**config.mk**
```make
export PLATFORM = asap7
export DESIGN_NAME = mc_accum_datapath
export DESIGN_NICKNAME = d
export VERILOG_FILES = /design/src/rtl/mcdp_pkg.sv /design/src/rtl/mcdp_regfile.sv /design/src/rtl/mc_accum_datapath.sv
export SDC_FILE = /design/constraint.sdc
export NUM_CORES = 1
export LEC_CHECK = 0
export ABC_AREA = 1
export BUFFER_PORTS_ARGS = -buffer_cell BUFx2_ASAP7_75t_R
export CAP_MARGIN = 30
export CELL_PAD_IN_SITES_DETAIL_PLACEMENT = 1
export CELL_PAD_IN_SITES_GLOBAL_PLACEMENT = 1
export CORE_ASPECT_RATIO = 0.75
export CORE_MARGIN = 1.5
export CORE_UTILIZATION = 49
export CORNER = TC
export CTS_CLUSTER_SIZE = 14
export DETAILED_ROUTE_END_ITERATION = 8
export PLACE_DENSITY_LB_ADDON = 0.2
export SLEW_MARGIN = 20
export SYNTH_ARGS = -nofsm -noshare
export SYNTH_HDL_FRONTEND = slang
export SYNTH_SLANG_ARGS = --single-unit
```
**constraint.sdc**
```tcl
# times in ps, capacitances in fF
create_clock -name CLK -period 537 [get_ports CLK]
set_input_delay 107.4 -clock CLK [delete_from_list [all_inputs] [get_ports CLK]]
set_output_delay 107.4 -clock CLK [all_outputs]
set_load 2 [all_outputs]
```
**src/rtl/mcdp_pkg.sv**
```systemverilog
// Shared types and constants for the multi-cycle accumulator datapath:
// opcodes, FSM states, instruction field positions and register indices.
package mcdp_pkg;

  typedef enum logic [3:0] {
    OP_ADD  = 4'd0,
    OP_SUB  = 4'd1,
    OP_ADDI = 4'd2,
    OP_LW   = 4'd3,
    OP_SW   = 4'd4,
    OP_BEQ  = 4'd5,
    OP_HALT = 4'd15
  } op_e;

  typedef enum logic [2:0] {
    S_IDLE,
    S_FETCH,
    S_DECODE,
    S_EXEC,
    S_MEM,
    S_WB,
    S_HALT
  } state_e;

  localparam int INSTR_W = 16;
  localparam int OP_LSB  = 12;
  localparam int OP_W    = 4;
  localparam int RD_LSB  = 10;
  localparam int R1_LSB  = 8;
  localparam int R2_LSB  = 6;
  localparam int RF_W    = 2;
  localparam int IMM_W   = 6;

  localparam int REG_ACC  = 0;
  localparam int REG_ACCO = 1;
  localparam int REG_SP   = 2;
  localparam int REG_RA   = 3;

endpackage

```
**src/rtl/mcdp_regfile.sv**
```systemverilog
// NREGS x DATA_W register file: three async read ports for the datapath,
// one async debug read port, one synchronous write port, async clear.
module mcdp_regfile #(
  parameter int DATA_W = 16,
  parameter int REG_AW = 2
) (
  input  logic              CLK,
  input  logic              RST,
  input  logic [REG_AW-1:0] ra1,
  input  logic [REG_AW-1:0] ra2,
  input  logic [REG_AW-1:0] ra3,
  input  logic [REG_AW-1:0] dbg_addr,
  output logic [DATA_W-1:0] rd1,
  output logic [DATA_W-1:0] rd2,
  output logic [DATA_W-1:0] rd3,
  output logic [DATA_W-1:0] dbg_data,
  input  logic              we,
  input  logic [REG_AW-1:0] wa,
  input  logic [DATA_W-1:0] wd
);
  localparam int NREGS = 2**REG_AW;

  logic [NREGS-1:0][DATA_W-1:0] regs_q, regs_d;

  always_comb begin
    regs_d = regs_q;
    if (we) regs_d[wa] = wd;
  end

  always_ff @(posedge CLK or negedge RST) begin
    if (!RST) regs_q <= '0;
    else      regs_q <= regs_d;
  end

  assign rd1      = regs_q[ra1];
  assign rd2      = regs_q[ra2];
  assign rd3      = regs_q[ra3];
  assign dbg_data = regs_q[dbg_addr];

endmodule

```
**src/rtl/mc_accum_datapath.sv**
```systemverilog
// Multi-cycle 16-bit-instruction datapath with internal sequencing FSM.
// Define MCDP_PERFCNT_EN to add cycle/retire performance counters.
module mc_accum_datapath
  import mcdp_pkg::*;
#(
  parameter int                DATA_W = 16,
  parameter int                REG_AW = 2,
  parameter logic [DATA_W-1:0] RST_PC = '0
) (
  input  logic              CLK,
  input  logic              RST,
  input  logic              start,
  output logic              mem_req,
  output logic              mem_we,
  output logic [DATA_W-1:0] mem_addr,
  output logic [DATA_W-1:0] mem_wdata,
  input  logic [DATA_W-1:0] mem_rdata,
  input  logic              mem_ready,
  output logic              busy,
  output logic              halted,
  output logic              illegal,
  output logic [DATA_W-1:0] pc,
`ifdef MCDP_PERFCNT_EN
  output logic [31:0]       cyc_cnt,
  output logic [31:0]       ret_cnt,
`endif
  input  logic [REG_AW-1:0] dbg_addr,
  output logic [DATA_W-1:0] dbg_data
);

  state_e               state_q, state_d;
  logic [DATA_W-1:0]    pc_q, pc_d;
  logic [INSTR_W-1:0]   ir_q, ir_d;
  logic [DATA_W-1:0]    a_q, a_d, b_q, b_d, s_q, s_d;
  logic [DATA_W-1:0]    alu_q, alu_d, mdr_q, mdr_d;
  logic                 illegal_q, illegal_d;

  op_e                  op;
  logic [DATA_W-1:0]    imm;
  logic [REG_AW-1:0]    rd_a, r1_a, r2_a;
  logic [DATA_W-1:0]    rf_a, rf_b, rf_s;
  logic                 rf_we;

  assign op   = op_e'(ir_q[OP_LSB +: OP_W]);
  assign imm  = {{(DATA_W-IMM_W){ir_q[IMM_W-1]}}, ir_q[IMM_W-1:0]};
  // Register fields are 2 bits wide in the encoding; resize to REG_AW.
  assign rd_a = REG_AW'(ir_q[RD_LSB +: RF_W]);
  assign r1_a = REG_AW'(ir_q[R1_LSB +: RF_W]);
  assign r2_a = REG_AW'(ir_q[R2_LSB +: RF_W]);

  mcdp_regfile #(.DATA_W(DATA_W), .REG_AW(REG_AW)) u_rf (
    .CLK      (CLK),
    .RST      (RST),
    .ra1      (r1_a),
    .ra2      (r2_a),
    .ra3      (rd_a),
    .dbg_addr (dbg_addr),
    .rd1      (rf_a),
    .rd2      (rf_b),
    .rd3      (rf_s),
    .dbg_data (dbg_data),
    .we       (rf_we),
    .wa       (rd_a),
    .wd       ((op == OP_LW) ? mdr_q : alu_q)
  );

  always_comb begin
    state_d   = state_q;
    pc_d      = pc_q;
    ir_d      = ir_q;
    a_d       = a_q;
    b_d       = b_q;
    s_d       = s_q;
    alu_d     = alu_q;
    mdr_d     = mdr_q;
    illegal_d = illegal_q;
    mem_req   = 1'b0;
    mem_we    = 1'b0;
    mem_addr  = '0;
    mem_wdata = '0;
    rf_we     = 1'b0;
    case (state_q)
      S_IDLE: if (start) state_d = S_FETCH;
      S_FETCH: begin
        mem_req  = 1'b1;
        mem_addr = pc_q;
        if (mem_ready) begin
          ir_d    = mem_rdata[INSTR_W-1:0];
          pc_d    = pc_q + DATA_W'(1);
          state_d = S_DECODE;
        end
      end
      S_DECODE: begin
        a_d     = rf_a;
        b_d     = rf_b;
        s_d     = rf_s;
        state_d = S_EXEC;
      end
      S_EXEC: begin
        case (op)
          OP_ADD:  begin alu_d = a_q + b_q; state_d = S_WB;  end
          OP_SUB:  begin alu_d = a_q - b_q; state_d = S_WB;  end
          OP_ADDI: begin alu_d = a_q + imm; state_d = S_WB;  end
          OP_LW,
          OP_SW:   begin alu_d = a_q + imm; state_d = S_MEM; end
          OP_BEQ: begin
            if (a_q == b_q) pc_d = pc_q + imm;
            state_d = S_FETCH;
          end
          OP_HALT: state_d = S_HALT;
          default: begin illegal_d = 1'b1; state_d = S_HALT; end
        endcase
      end
      S_MEM: begin
        // Address and store data come from flops, so they hold through waits.
        mem_req   = 1'b1;
        mem_we    = (op == OP_SW);
        mem_addr  = alu_q;
        mem_wdata = s_q;
        if (mem_ready) begin
          mdr_d   = mem_rdata;
          state_d = (op == OP_SW) ? S_FETCH : S_WB;
        end
      end
      S_WB: begin
        rf_we   = 1'b1;
        state_d = S_FETCH;
      end
      S_HALT: begin
        if (start) begin
          pc_d      = RST_PC;
          illegal_d = 1'b0;
          state_d   = S_FETCH;
        end
      end
      default: state_d = S_IDLE;
    endcase
  end

  always_ff @(posedge CLK or negedge RST) begin
    if (!RST) begin
      state_q   <= S_IDLE;
      pc_q      <= RST_PC;
      ir_q      <= '0;
      a_q       <= '0;
      b_q       <= '0;
      s_q       <= '0;
      alu_q     <= '0;
      mdr_q     <= '0;
      illegal_q <= 1'b0;
    end else begin
      state_q   <= state_d;
      pc_q      <= pc_d;
      ir_q      <= ir_d;
      a_q       <= a_d;
      b_q       <= b_d;
      s_q       <= s_d;
      alu_q     <= alu_d;
      mdr_q     <= mdr_d;
      illegal_q <= illegal_d;
    end
  end

  assign busy    = (state_q != S_IDLE) && (state_q != S_HALT);
  assign halted  = (state_q == S_HALT);
  assign illegal = illegal_q;
  assign pc      = pc_q;

`ifdef MCDP_PERFCNT_EN
  logic [31:0] cyc_cnt_q, cyc_cnt_d, ret_cnt_q, ret_cnt_d;
  logic        retire;

  // Retirement: register writeback, store completion, or any branch resolve.
  assign retire = (state_q == S_WB) ||
                  (state_q == S_MEM && op == OP_SW && mem_ready) ||
                  (state_q == S_EXEC && op == OP_BEQ);

  always_comb begin
    cyc_cnt_d = cyc_cnt_q + (busy   ? 32'd1 : 32'd0);
    ret_cnt_d = ret_cnt_q + (retire ? 32'd1 : 32'd0);
  end

  always_ff @(posedge CLK or negedge RST) begin
    if (!RST) begin
      cyc_cnt_q <= '0;
      ret_cnt_q <= '0;
    end else begin
      cyc_cnt_q <= cyc_cnt_d;
      ret_cnt_q <= ret_cnt_d;
    end
  end

  assign cyc_cnt = cyc_cnt_q;
  assign ret_cnt = ret_cnt_q;
`endif

endmodule

```
======== Yosys cells after proc, flatten, opt, wreduce, memory -nomap -nowiden ========
Index checks and enable logic that the tools add are counted.
cells by class
  add/sub/neg operators ................... 5
  multiply operators ...................... 0
  divide/modulo/power cells ............... 0
  magnitude comparators ................... 5
  equal/unequal tests ..................... 21
  shift operators ......................... 0
  mux-type cells .......................... 32
  bitwise operators ....................... 0
  reductions and logical operators ........ 20
operator list
  cell                   number
  $mux 16                11
  $bmux 16 s2            4
  $pmux 16 s3            2
  $bwmux 64              1
  $add 16x16->16         3
  $demux 16 s2           1
  $pmux 16 s2            1
  $pmux 3 s6             1
  $add 16x1->16 const B  1
  $eq 16x16->1           1
  $sub 16x16->16         1
  $lt 2x3->1 const B     4
  $mux 3                 4
  $ne 2x2->1 const B     6
  $eq 3x3->1 const B     3
  $pmux 3 s3             1
  $reduce_bool 3->1      3
  $eq 4x2->1 const B     2
  $eq 4x3->1 const B     2
  $reduce_or 7->1        1
  $eq 3x2->1 const B     2
  $reduce_and 2->1       3
  $reduce_and 3->1       2
  $reduce_or 2->1        3
  14 further kinds       20
storage, ports and cells
  flip-flop bits (word level) ............. 180
  bits in latches ......................... 0
  memory bits (writable) .................. 0
  bits in read-only memories .............. 0
  output and inout port bits .............. 69
  word-level logic and storage cells ...... 96
  memories ................................ 0

======== Longest topological paths before layout ========
Gate-level depths: netlist (run 1).
  depth in word-level cells ............... 5
  gate-level depth with buffers ........... 15
  depth with buffers taken out ............ 14

======== Modules after synthesis ========
Synthesis (run 1) repeated with hierarchy kept, for this count alone.
second synthesis, totals
  cell total of the unflattened synthesis .. 1951
  area, all modules ....................... 234.665 um^2
modules (own cells, without submodules)
  module             times used  cells an instance  area each (um^2)  sequential area each (um^2)
  mc_accum_datapath  1           1086               134.632           43.973
  mcdp_regfile       1           865                100.033           24.261

======== Least setup slack after synthesis (run 1) ========
No wires, ideal clock.
  path kind ............................... flip-flop to flip-flop
  start ................................... register ir_q[14]
  end ..................................... register alu_q[6]
  library setup time ...................... 28.4 ps
  arrival ................................. 384.1 ps
  data required time ...................... 508.6 ps
  slack ................................... 124.6 ps
  stages on the path, launching flop included .. 14
  clock period less this slack ............ 412.4 ps
  path through ............................ DFFASRHQNx1 -> NAND2x2 -> NOR2x2 -> BUFx4f -> NAND2x1 -> AOI21x1 -> INVx1 -> FAx1 -> NAND3x1 -> AOI21x1 -> AOI21x1 -> NOR2x1 -> OR3x1 -> AOI22x1
on the way
  word-level cells in the longest chain between the ends .. 4
ends and longest elaborated chain
  item                                      line                      RTL
  start, declared                           mc_accum_datapath.sv:33   logic [INSTR_W-1:0] ir_q, ir_d;
  start signal, assigned                    mc_accum_datapath.sv:154  ir_q <= ir_d;
  $eq 4x2->1 or $eq 4x3->1 (tied branches)  mc_accum_datapath.sv:100  case (op)
  $reduce_or 3->1 (no source line)          --
  $reduce_bool 3->1 (no source line)        --
  $reduce_and 2->1 (no source line)         --
  end signal, assigned                      mc_accum_datapath.sv:158  alu_q <= alu_d;
  end, declared                             mc_accum_datapath.sv:35   logic [DATA_W-1:0] alu_q, alu_d, mdr_q, mdr_d;
Parallel ways exist; a longest one is shown, timed or not.
A chain may end at the register's enable or synchronous reset.

======== Worst setup path after layout (run 1) ========
  start ................................... register state_q[1]
  end ..................................... output port mem_wdata[9]
on the way
  word-level cells in the longest chain between the ends .. 2
ends and longest elaborated chain
  item                    line                      RTL
  start, declared         mc_accum_datapath.sv:31   state_e state_q, state_d;
  start signal, assigned  mc_accum_datapath.sv:152  state_q <= state_d;
  $eq 3x3->1              mc_accum_datapath.sv:82   case (state_q)
  $mux 16                 mc_accum_datapath.sv:82
  end, declared           mc_accum_datapath.sv:16   output logic [DATA_W-1:0] mem_wdata,
No other way between the ends.

==> flow_summary.ini, run 1 <==
[synthesis]
synthDistinctLibCells = 37
synth_most_common_cell = OA21x2
async_flop_share_pct = 100
synth_top_flop_cell = DFFASRHQNx1
ys_warn_count = 1
yosys.area.top_type_share_pct = 33.3
syn_area_um2 = 205
syn-instance-count = 1674
synth-seq-area-share_pct = 33.3
synth_common_cells = OA21x2 (269), INVx1 (252), AO21x1 (205), DFFASRHQNx1 (180), NAND2x1 (175)
synth_area_leaders = DFFASRHQNx1 (33%), OA21x2 (13%), AO21x1 (8.8%), NAND2x1 (7.5%), NOR2x1 (6.1%)
syn_avg_cell_area_um2 = 0.122
ys_seq_elements = 180
yosysTopAreaCell = DFFASRHQNx1

[timing]
min_period_over_period_pct = 90.5
fmax_ghz = 2.06
layout_min_cycle_time_ps = 486
fin_worst_skew_ps = 8.15
tns_ps = 0
rsz0062_at_grt = no
worst_slew_pin_slew_ps = 208
drv_slew = 0
hold_violations = 0
slew_headroom_pct = 34.9
setup_viol = 0

[cts]
path_clk_slew_ps = 16
cts_hold_buf = 0
cts_sinks = 180
htree_levels = 4
post_cts_resized = 0
post-cts-setup-buffers = 0
clock_latency_ps = 83
cts_tree = done
cts-root-buf = BUFx8
cts_buffer_depth = 2
cts_made_buffers = 17

[drt]
m4WireLength_um = 673
wire_per_inst_um = 2.73
drc = 0
routed_wl_um = 5580
drtPass1Iterations = 6
wl_m2_um = 2170
drt_iter0_markers = 268
wl_m3_um = 2630
vias = 16100
postRouteAntennaNets = 0
viasPerCell = 7.87

[critical_path]
path_cells = BUFx3 -> NAND2x1 -> NOR2x1 -> INVx1 -> NOR2x1 -> BUFx2
cpPeakStageDelay_ps = 90
critical_path_required_ps = 430
cp_slowest_cell = INVx1
cpMostUsedCell = NOR2x1
critPathMaxFanout = 15
start_kind = flop
cp-end-kind = output pin
arrival_ps = 378
path_class = reg2out

[finish]
diodes = 0
regArea_um2 = 68.2
multi_input_area_um2 = 119
fillCellCount = 3054
finalNetCount = 1926
area_growth_pct = 10.6
drive_gt1_share_pct = 27.7
instances_no_fill = 2044

[placement]
io_buffers = 90
place_hpwl_um = 4170
place_inst = 2012
place_congestion = 0.604

[power]
power_leakage_nw = 165
internal_power_mw = 1.77
power_density_nw_per_um2 = 14700
sw_frac_of_total_pct = 46.7
switching_power_mw = 1.55
pwr-share-seq_pct = 23.9
combPwrFrac_pct = 63.4
p_clk_share_pct = 12.7
peakVddDrop_mv = 4.15

[floorplan]
core_area_um2 = 414
boundaryPins = 91
die_area_um2 = 551
die_h_um = 20.7
core.rowCount = 65
fp.dieW_um = 26.6
initial_core_util_pct = 49.5

[grt]
grt_pass1_wl_um = 8330
grt_usage_pct = 12.1
overflow = 0
grt_max_degree = 61
grt_pass1_vias = 14500

[flow_run]
drv_cap = 0

[outcome]
outcome = finished, final reports clean

[worst_hold_path]
hp-class = in2async
## path summary, 6_finish.rpt
check	startpoint	endpoint	slack [ps]	depth (start not counted)
max	state_q[1]	mem_wdata[9]	51	6
max reg2reg	state_q[2]	pc[10]	64	12
max in group asynchronous	RST	u_rf.regs_q[21]	356	2
min reg2reg	pc[0]	pc[0]	58	1
min in group CLK	mem_rdata[14]	mdr_q[14]	53	2
min	RST	pc[15]	35	1
## layer usage
metal / up-vias / track usage, % / share of wire, %
M1: 5767 / - / -
M2: 9156 / 30.0 / 39
M3: 1039 / 23.4 / 47
M4: 123 / 3.82 / 12
M5: 0 / 2.01 / 2.0
M6: 0 / 0 / 0
M7: - / 0 / 0
## critical path: cells and delay by family (launching register included)
family	cells	cell delay (ps)
buffers and inverters	3	154
flip-flops	1	56
AND/OR/NAND/NOR	3	70
## cell families (layout without fill, tap and decap cells)
group	count (synthesis)	after routing	share of synthesized area, %
AOI/OAI and AO/OA	673	673	34.1
and+or+nand+nor	419	419	19.2
buffers and inverters	342	403	8.69
DFF	180	180	33.3
xor gates and xnor gates	56	56	4.38
adders and majority gates	3	3	0.299
other	1	180	0.0213
## state kept, by name, summed over array words and instances, names as in the netlist
register and flops:
a_q 16, illegal 1, state_q 3, u_rf.regs_q 64
ir_q 16, s_q 16, mdr_q 16, pc 16
alu_q 16, b_q 16
## power by group through the flow
stage,clock [mW],sequential [mW],combinational (mW)
2_1_floorplan,0,0.764,1.81
3_3_place_gp,0,0.798,2.06
3_5_place_dp,0,0.799,2.08
4_1_cts,0.424,0.793,2.09
5_1_grt,0.437,0.803,2.19
6_report,0.422,0.793,2.11
## stage by stage
stage	hold WS (ps)	area [um2]	total power, mW	worst slack (ps)	utilization, %
floorplan	56.0	213	2.57	125	-
CTS	40.9	227	3.31	47.2	54.7
detailed placement	58.5	219	2.88	75.3	52.8
global placement	57.8	219	2.86	86.1	52.8
global route	35.2	227	3.43	26.5	54.7
finish	35.2	227	3.32	51.2	54.7
## area by class of cell
cell class	count	area share, %
tie cells	180	3.47
inverters	255	4.94
flip-flops and latches	180	30.1
clock inverters	13	1.00
repair buffers	116	3.94
multi-input cells	1151	52.4
well taps	130	1.67
clock buffers	19	2.41
## cell usage in the layout (no fill, tap or decap), drive strengths merged, types with 12 or more instances in the layout
| cell type | Yosys | routed |
|---|---|---|
| AO21 | 205 | 205 |
| AND2 | 40 | 40 |
| OAI21 | 61 | 61 |
| NOR2 | 146 | 146 |
| XOR2 | 36 | 36 |
| NAND3 | 14 | 14 |
| XNOR2 | 20 | 20 |
| DFFASRHQN | 180 | 180 |
| BUF | 87 | 135 |
| TIEHI | 1 | 180 |
| AOI21 | 68 | 68 |
| INV | 255 | 264 |
| NAND2 | 184 | 184 |
| AO22 | 34 | 34 |
| OAI22 | 12 | 12 |
| OA21 | 269 | 269 |
Note: power is estimated with default switching activity, not from simulation.
==> inputs of run 2 (changes only) <==
CORE_UTILIZATION = 45   (was 49)
clock period = 430 ps   (was 537 ps; I/O delays follow)
==> run 2 against run 1 <==
Global-route usage decreased by 0.57 points. Combinational power grew 27%. Design area up 0.97%. Largest cell class unchanged. Register-to-register slack worse by 56 ps. Via count is 1.6% higher.
==> flow_summary.ini, run 2 (synthesis results as in run 1) <==
[critical_path]
start_kind = flop
cp-end-kind = flop
path_cells = NAND2x2 -> NOR2x2 -> BUFx6f -> NAND2x1 -> NAND2x2 -> NAND2x2 -> NAND2x1 -> NOR2x1 -> NAND2x1 -> OAI21x1 -> INVx1 -> AOI21x1 -> OAI21x1 -> AOI21x1
critPathMaxFanout = 18
cpPeakStageDelay_ps = 71
arrival_ps = 481
critical_path_required_ps = 490
crit_buf_inv = 2
cp_slowest_cell = DFFASRHQNx1
crit_family = simple AND/OR/NAND/NOR gates
path_class = reg2reg

[floorplan]
initial_core_util_pct = 45.3
die_area_um2 = 594
die_h_um = 21.5
core.rowCount = 68
core_area_um2 = 452
boundaryPins = 91
fp.dieW_um = 27.6

[timing]
min_period_over_period_pct = 98.0
fmax_ghz = 2.37
slew_headroom_pct = 39.1
setup_viol = 0
fin_worst_skew_ps = 8.76
rsz0062_at_grt = yes
whs_ps = 2.00
hold_violations = 0
worst_slew_pin_slew_ps = 195
layout_min_cycle_time_ps = 421
drv_slew = 0

[cts]
cts_buffer_depth = 2
path_clk_slew_ps = 14
cts-root-buf = BUFx8
htree_levels = 4
clock_latency_ps = 85
cts_sinks = 180
cts_hold_buf = 0
cts_tree = done
cts_made_buffers = 17

[drt]
drt_iter0_markers = 351
vias = 16300
m4WireLength_um = 612
postRouteAntennaNets = 0
viasPerCell = 7.88
drtPass1Iterations = 4
wl_m2_um = 2340
wire_per_inst_um = 2.76
routed_wl_um = 5710
drc = 0
wl_m3_um = 2680

[power]
peakVddDrop_mv = 6.11
power_density_nw_per_um2 = 18400
power_leakage_nw = 169
total_power_mw = 4.20

[worst_hold_path]
hp-class = in2async

[outcome]
outcome = finished, final reports clean

[finish]
largest_reg_flops = 64
area_growth_pct = 11.7
fillCellCount = 3235
utilization_pct = 50.6
instances_no_fill = 2073
layout_commonest_cell = OA21x2
drive_gt1_share_pct = 28.7
final_cell_mix = OA21x2 (269), INVx1 (251), AO21x1 (205)
diodes = 0
finalNetCount = 1950
largest-register = u_rf.regs_q

[grt]
grt_usage_pct = 11.5
grt_max_degree = 55
overflow = 0
grt_pass1_vias = 14600
grt_pass1_wl_um = 8500

[placement]
io_buffers = 90
place_hpwl_um = 4200
place_inst = 2034
place_congestion = 0.618

[flow_run]
drv_cap = 0
## run 2: cell count changes in the layout (fill, tap and decap cells not counted), moves of 2 or more
cell,delta
CKINVDCx6p67,-2
BUFx3,+18
BUFx6f,+6
BUFx8,+4
## run 2: final timing paths
kind | start | end | slack, ps | depth (start not counted)
max | ir_q[15] | alu_q[13] | 9 | 14
min | RST | pc[14] | 2 | 1
max reg2reg | ir_q[15] | alu_q[13] | 9 | 14
min reg2reg | pc[0] | pc[0] | 61 | 1
max in group asynchronous | RST | u_rf.regs_q[35] | 266 | 2
min in group CLK | mem_rdata[14] | mdr_q[14] | 27 | 2
## run 2: timing repair
item	in CTS	in global routing
setup buffers	0	8
gates resized for setup	0	1
hold endpoints to repair	0	0
setup endpoints to repair	0	10
## run 2: per-layer routing
| layer | share of wire (%) | track usage, % | up-vias |
|---|---|---|---|
| M6 | 0 | 0 | 0 |
| M4 | 11 | 2.89 | 83 |
| M5 | 1.4 | 1.28 | 0 |
| M2 | 41 | 29.8 | 9340 |
| M3 | 47 | 22.3 | 1103 |
| M1 | - | - | 5814 |
| M7 | 0 | 0 | - |
## run 2: worst reg2reg max path, stage delays in order (launching register included)
cell and delay, ps:
DFFASRHQNx1 71, NAND2x2 35, NOR2x2 24, BUFx6f 29, NAND2x1 45, NAND2x2 19
NAND2x2 19, NAND2x1 25, NOR2x1 30, NAND2x1 21, OAI21x1 22, INVx1 14
AOI21x1 15, OAI21x1 12, AOI21x1 17
## run 2: power by group
group,internal [mW],switching (mW)
clock network,0.316,0.222
registers,0.795,0.179
logic,1.17,1.52
total,2.28,1.93
## run 2: stage by stage
step | TNS (ps) | worst slack, ps | area [um2]
6_report | 0 | 8.72 | 229
3_3_place_gp | 0 | 17.0 | 221
2_1_floorplan | 0 | 17.6 | 213
5_1_grt | -0.887 | -0.789 | 229
3_5_place_dp | 0 | 16.0 | 221
4_1_cts | 0 | 8.11 | 228
## run 2: area by class of cell
class	instances	area, um2	share of cell area, %
Clock buffer	23	6.28	2.75
Clock inverter	8	1.01	0.440
Inverter	255	11.2	4.90
Multi-Input combinational cell	1151	119	51.9
Sequential cell	180	68.2	29.8
Tap cell	136	3.97	1.73
Tie cell	180	7.87	3.44
Timing Repair Buffer	140	11.4	4.98
==> inputs of run 3 (changes only) <==
HOLD_SLACK_MARGIN = 3.0   (was unset)
==> run 3 against run 2 <==
Clock power is essentially flat. Routed wire length is essentially flat. Design area is essentially flat. Core utilization is essentially flat. Sequential power is essentially flat. Critical endpoint unchanged.
==> flow_summary.ini, run 3 (synthesis results as in run 1) <==
[finish]
drive_gt1_share_pct = 28.7
final_cell_mix = OA21x2 (269), INVx1 (251), AO21x1 (205)
area_growth_pct = 11.7
largest_reg_flops = 64
largest-register = u_rf.regs_q
diodes = 0
instances_no_fill = 2074
layout_commonest_cell = OA21x2
finalNetCount = 1951

[grt]
overflow = 0
grt_pass1_wl_um = 8500
grt_usage_pct = 11.5
grt_use_m4_pct = 2.89
grt_pass1_vias = 14600
grt_util_m3_pct = 22.3
grt_max_degree = 55
top_usage_layer = M2
use_m2_pct = 29.8

[critical_path]
start_kind = flop
critical_path_required_ps = 490
path_cells = NAND2x2 -> NOR2x2 -> BUFx6f -> NAND2x1 -> NAND2x2 -> NAND2x2 -> NAND2x1 -> NOR2x1 -> NAND2x1 -> OAI21x1 -> INVx1 -> AOI21x1 -> OAI21x1 -> AOI21x1
arrival_ps = 480
crit_start = ir_q[15]
crit-reg2reg-launch = ir_q[15]
critPathMaxFanout = 18
cp_slowest_cell = DFFASRHQNx1
cp-end-kind = flop
path_class = reg2reg
cpPeakStageDelay_ps = 71

[timing]
hold_violations = 0
tns_ps = 0
min_period_over_period_pct = 97.6
fin_worst_skew_ps = 8.69
fin_ws_ps = 10.3
rsz0062_at_grt = yes
slew_headroom_pct = 38.6
setup_viol = 0
layout_min_cycle_time_ps = 420
whs_ps = 16.4
fmax_ghz = 2.38
drv_slew = 0
worst_slew_pin_slew_ps = 196

[cts]
cts_tree = done
htree_levels = 4
path_clk_slew_ps = 15
cts_made_buffers = 17
clock_latency_ps = 85
cts_buffer_depth = 2
cts-root-buf = BUFx8
cts_sinks = 180

[floorplan]
boundaryPins = 91
core_area_um2 = 452
fp.dieW_um = 27.6
die_area_um2 = 594
core.rowCount = 68
die_h_um = 21.5
initial_core_util_pct = 45.3

[placement]
io_buffers = 90
place_hpwl_um = 4200
place_congestion = 0.618
dpl_worst_slack_ps = 16.0
place_inst = 2034

[drt]
viasPerCell = 7.91
drt_iter0_markers = 356
drtPass1Iterations = 4
drc = 0
wire_per_inst_um = 2.76
wl_m3_um = 2690
vias = 16400
wl_m2_um = 2330
routed_wl_um = 5720
postRouteAntennaNets = 0
m4WireLength_um = 613

[worst_hold_path]
hp-class = in2async

[outcome]
outcome = finished, final reports clean

[power]
power_leakage_nw = 169
power_density_nw_per_um2 = 18400
peakVddDrop_mv = 6.12

[flow_run]
drv_cap = 0
-- run 3: worst paths after layout --
check                                  end  slack [ps]  cells after the start
setup / recovery                 alu_q[13]          10                     14
hold / removal                      pc[14]          16                      2
setup reg to reg                 alu_q[13]          10                     14
hold reg to reg                      pc[0]          61                      1
max in group asynchronous  u_rf.regs_q[51]         250                      3
min in group CLK                 mdr_q[14]          27                      2
-- run 3: through the flow --
stage / power, mW / utilization (%) / cell area [um2]
finish: 4.21 / 50.6 / 229
global route: 4.35 / 50.6 / 229
CTS: 4.18 / 50.4 / 228
detailed placement: 3.63 / 48.8 / 221
global placement: 3.60 / 48.8 / 221
floorplan: 3.21 / - / 213
-- run 3: where the power goes --
group	leakage [nW]	total, mW	switching (mW)	internal [mW]
sequential	30.2	0.974	0.179	0.795
clock	10.7	0.539	0.223	0.316
combinational	129	2.69	1.52	1.17
-- run 3: critical path, delay by kind of cell (launching register included) --
kind	cells	cell delay [ps]
AND/OR/NAND/NOR	8	205
flip-flops	1	71
AO/OA/AOI/OAI	4	65
buffers and inverters	2	43
-- run 3: area by class of cell --
type	count	area [um2]
Clock buffer	23	6.28
Clock inverter	8	1.01
Fill cell	3237	223
Inverter	255	11.2
Multi-Input combinational cell	1151	119
Sequential cell	180	68.2
Tap cell	136	3.97
Tie cell	180	7.87
Timing Repair Buffer	141	11.5
-- run 3: timing repair --
item / 4_1_cts / 5_1_grt
endpoints found under the setup margin: 0 / 10
hold buffers: 0 / 1
endpoints found under the hold margin: 0 / 2
gates resized for setup: 0 / 1
setup buffers: 0 / 8
-- run 3: metal layers --
metal / vias to the layer above / share of wire (%)
M1: 5816 / -
M2: 9437 / 41
M3: 1071 / 47
M4: 90 / 11
M5: 0 / 1.4
M6: 0 / 0
M7: - / 0
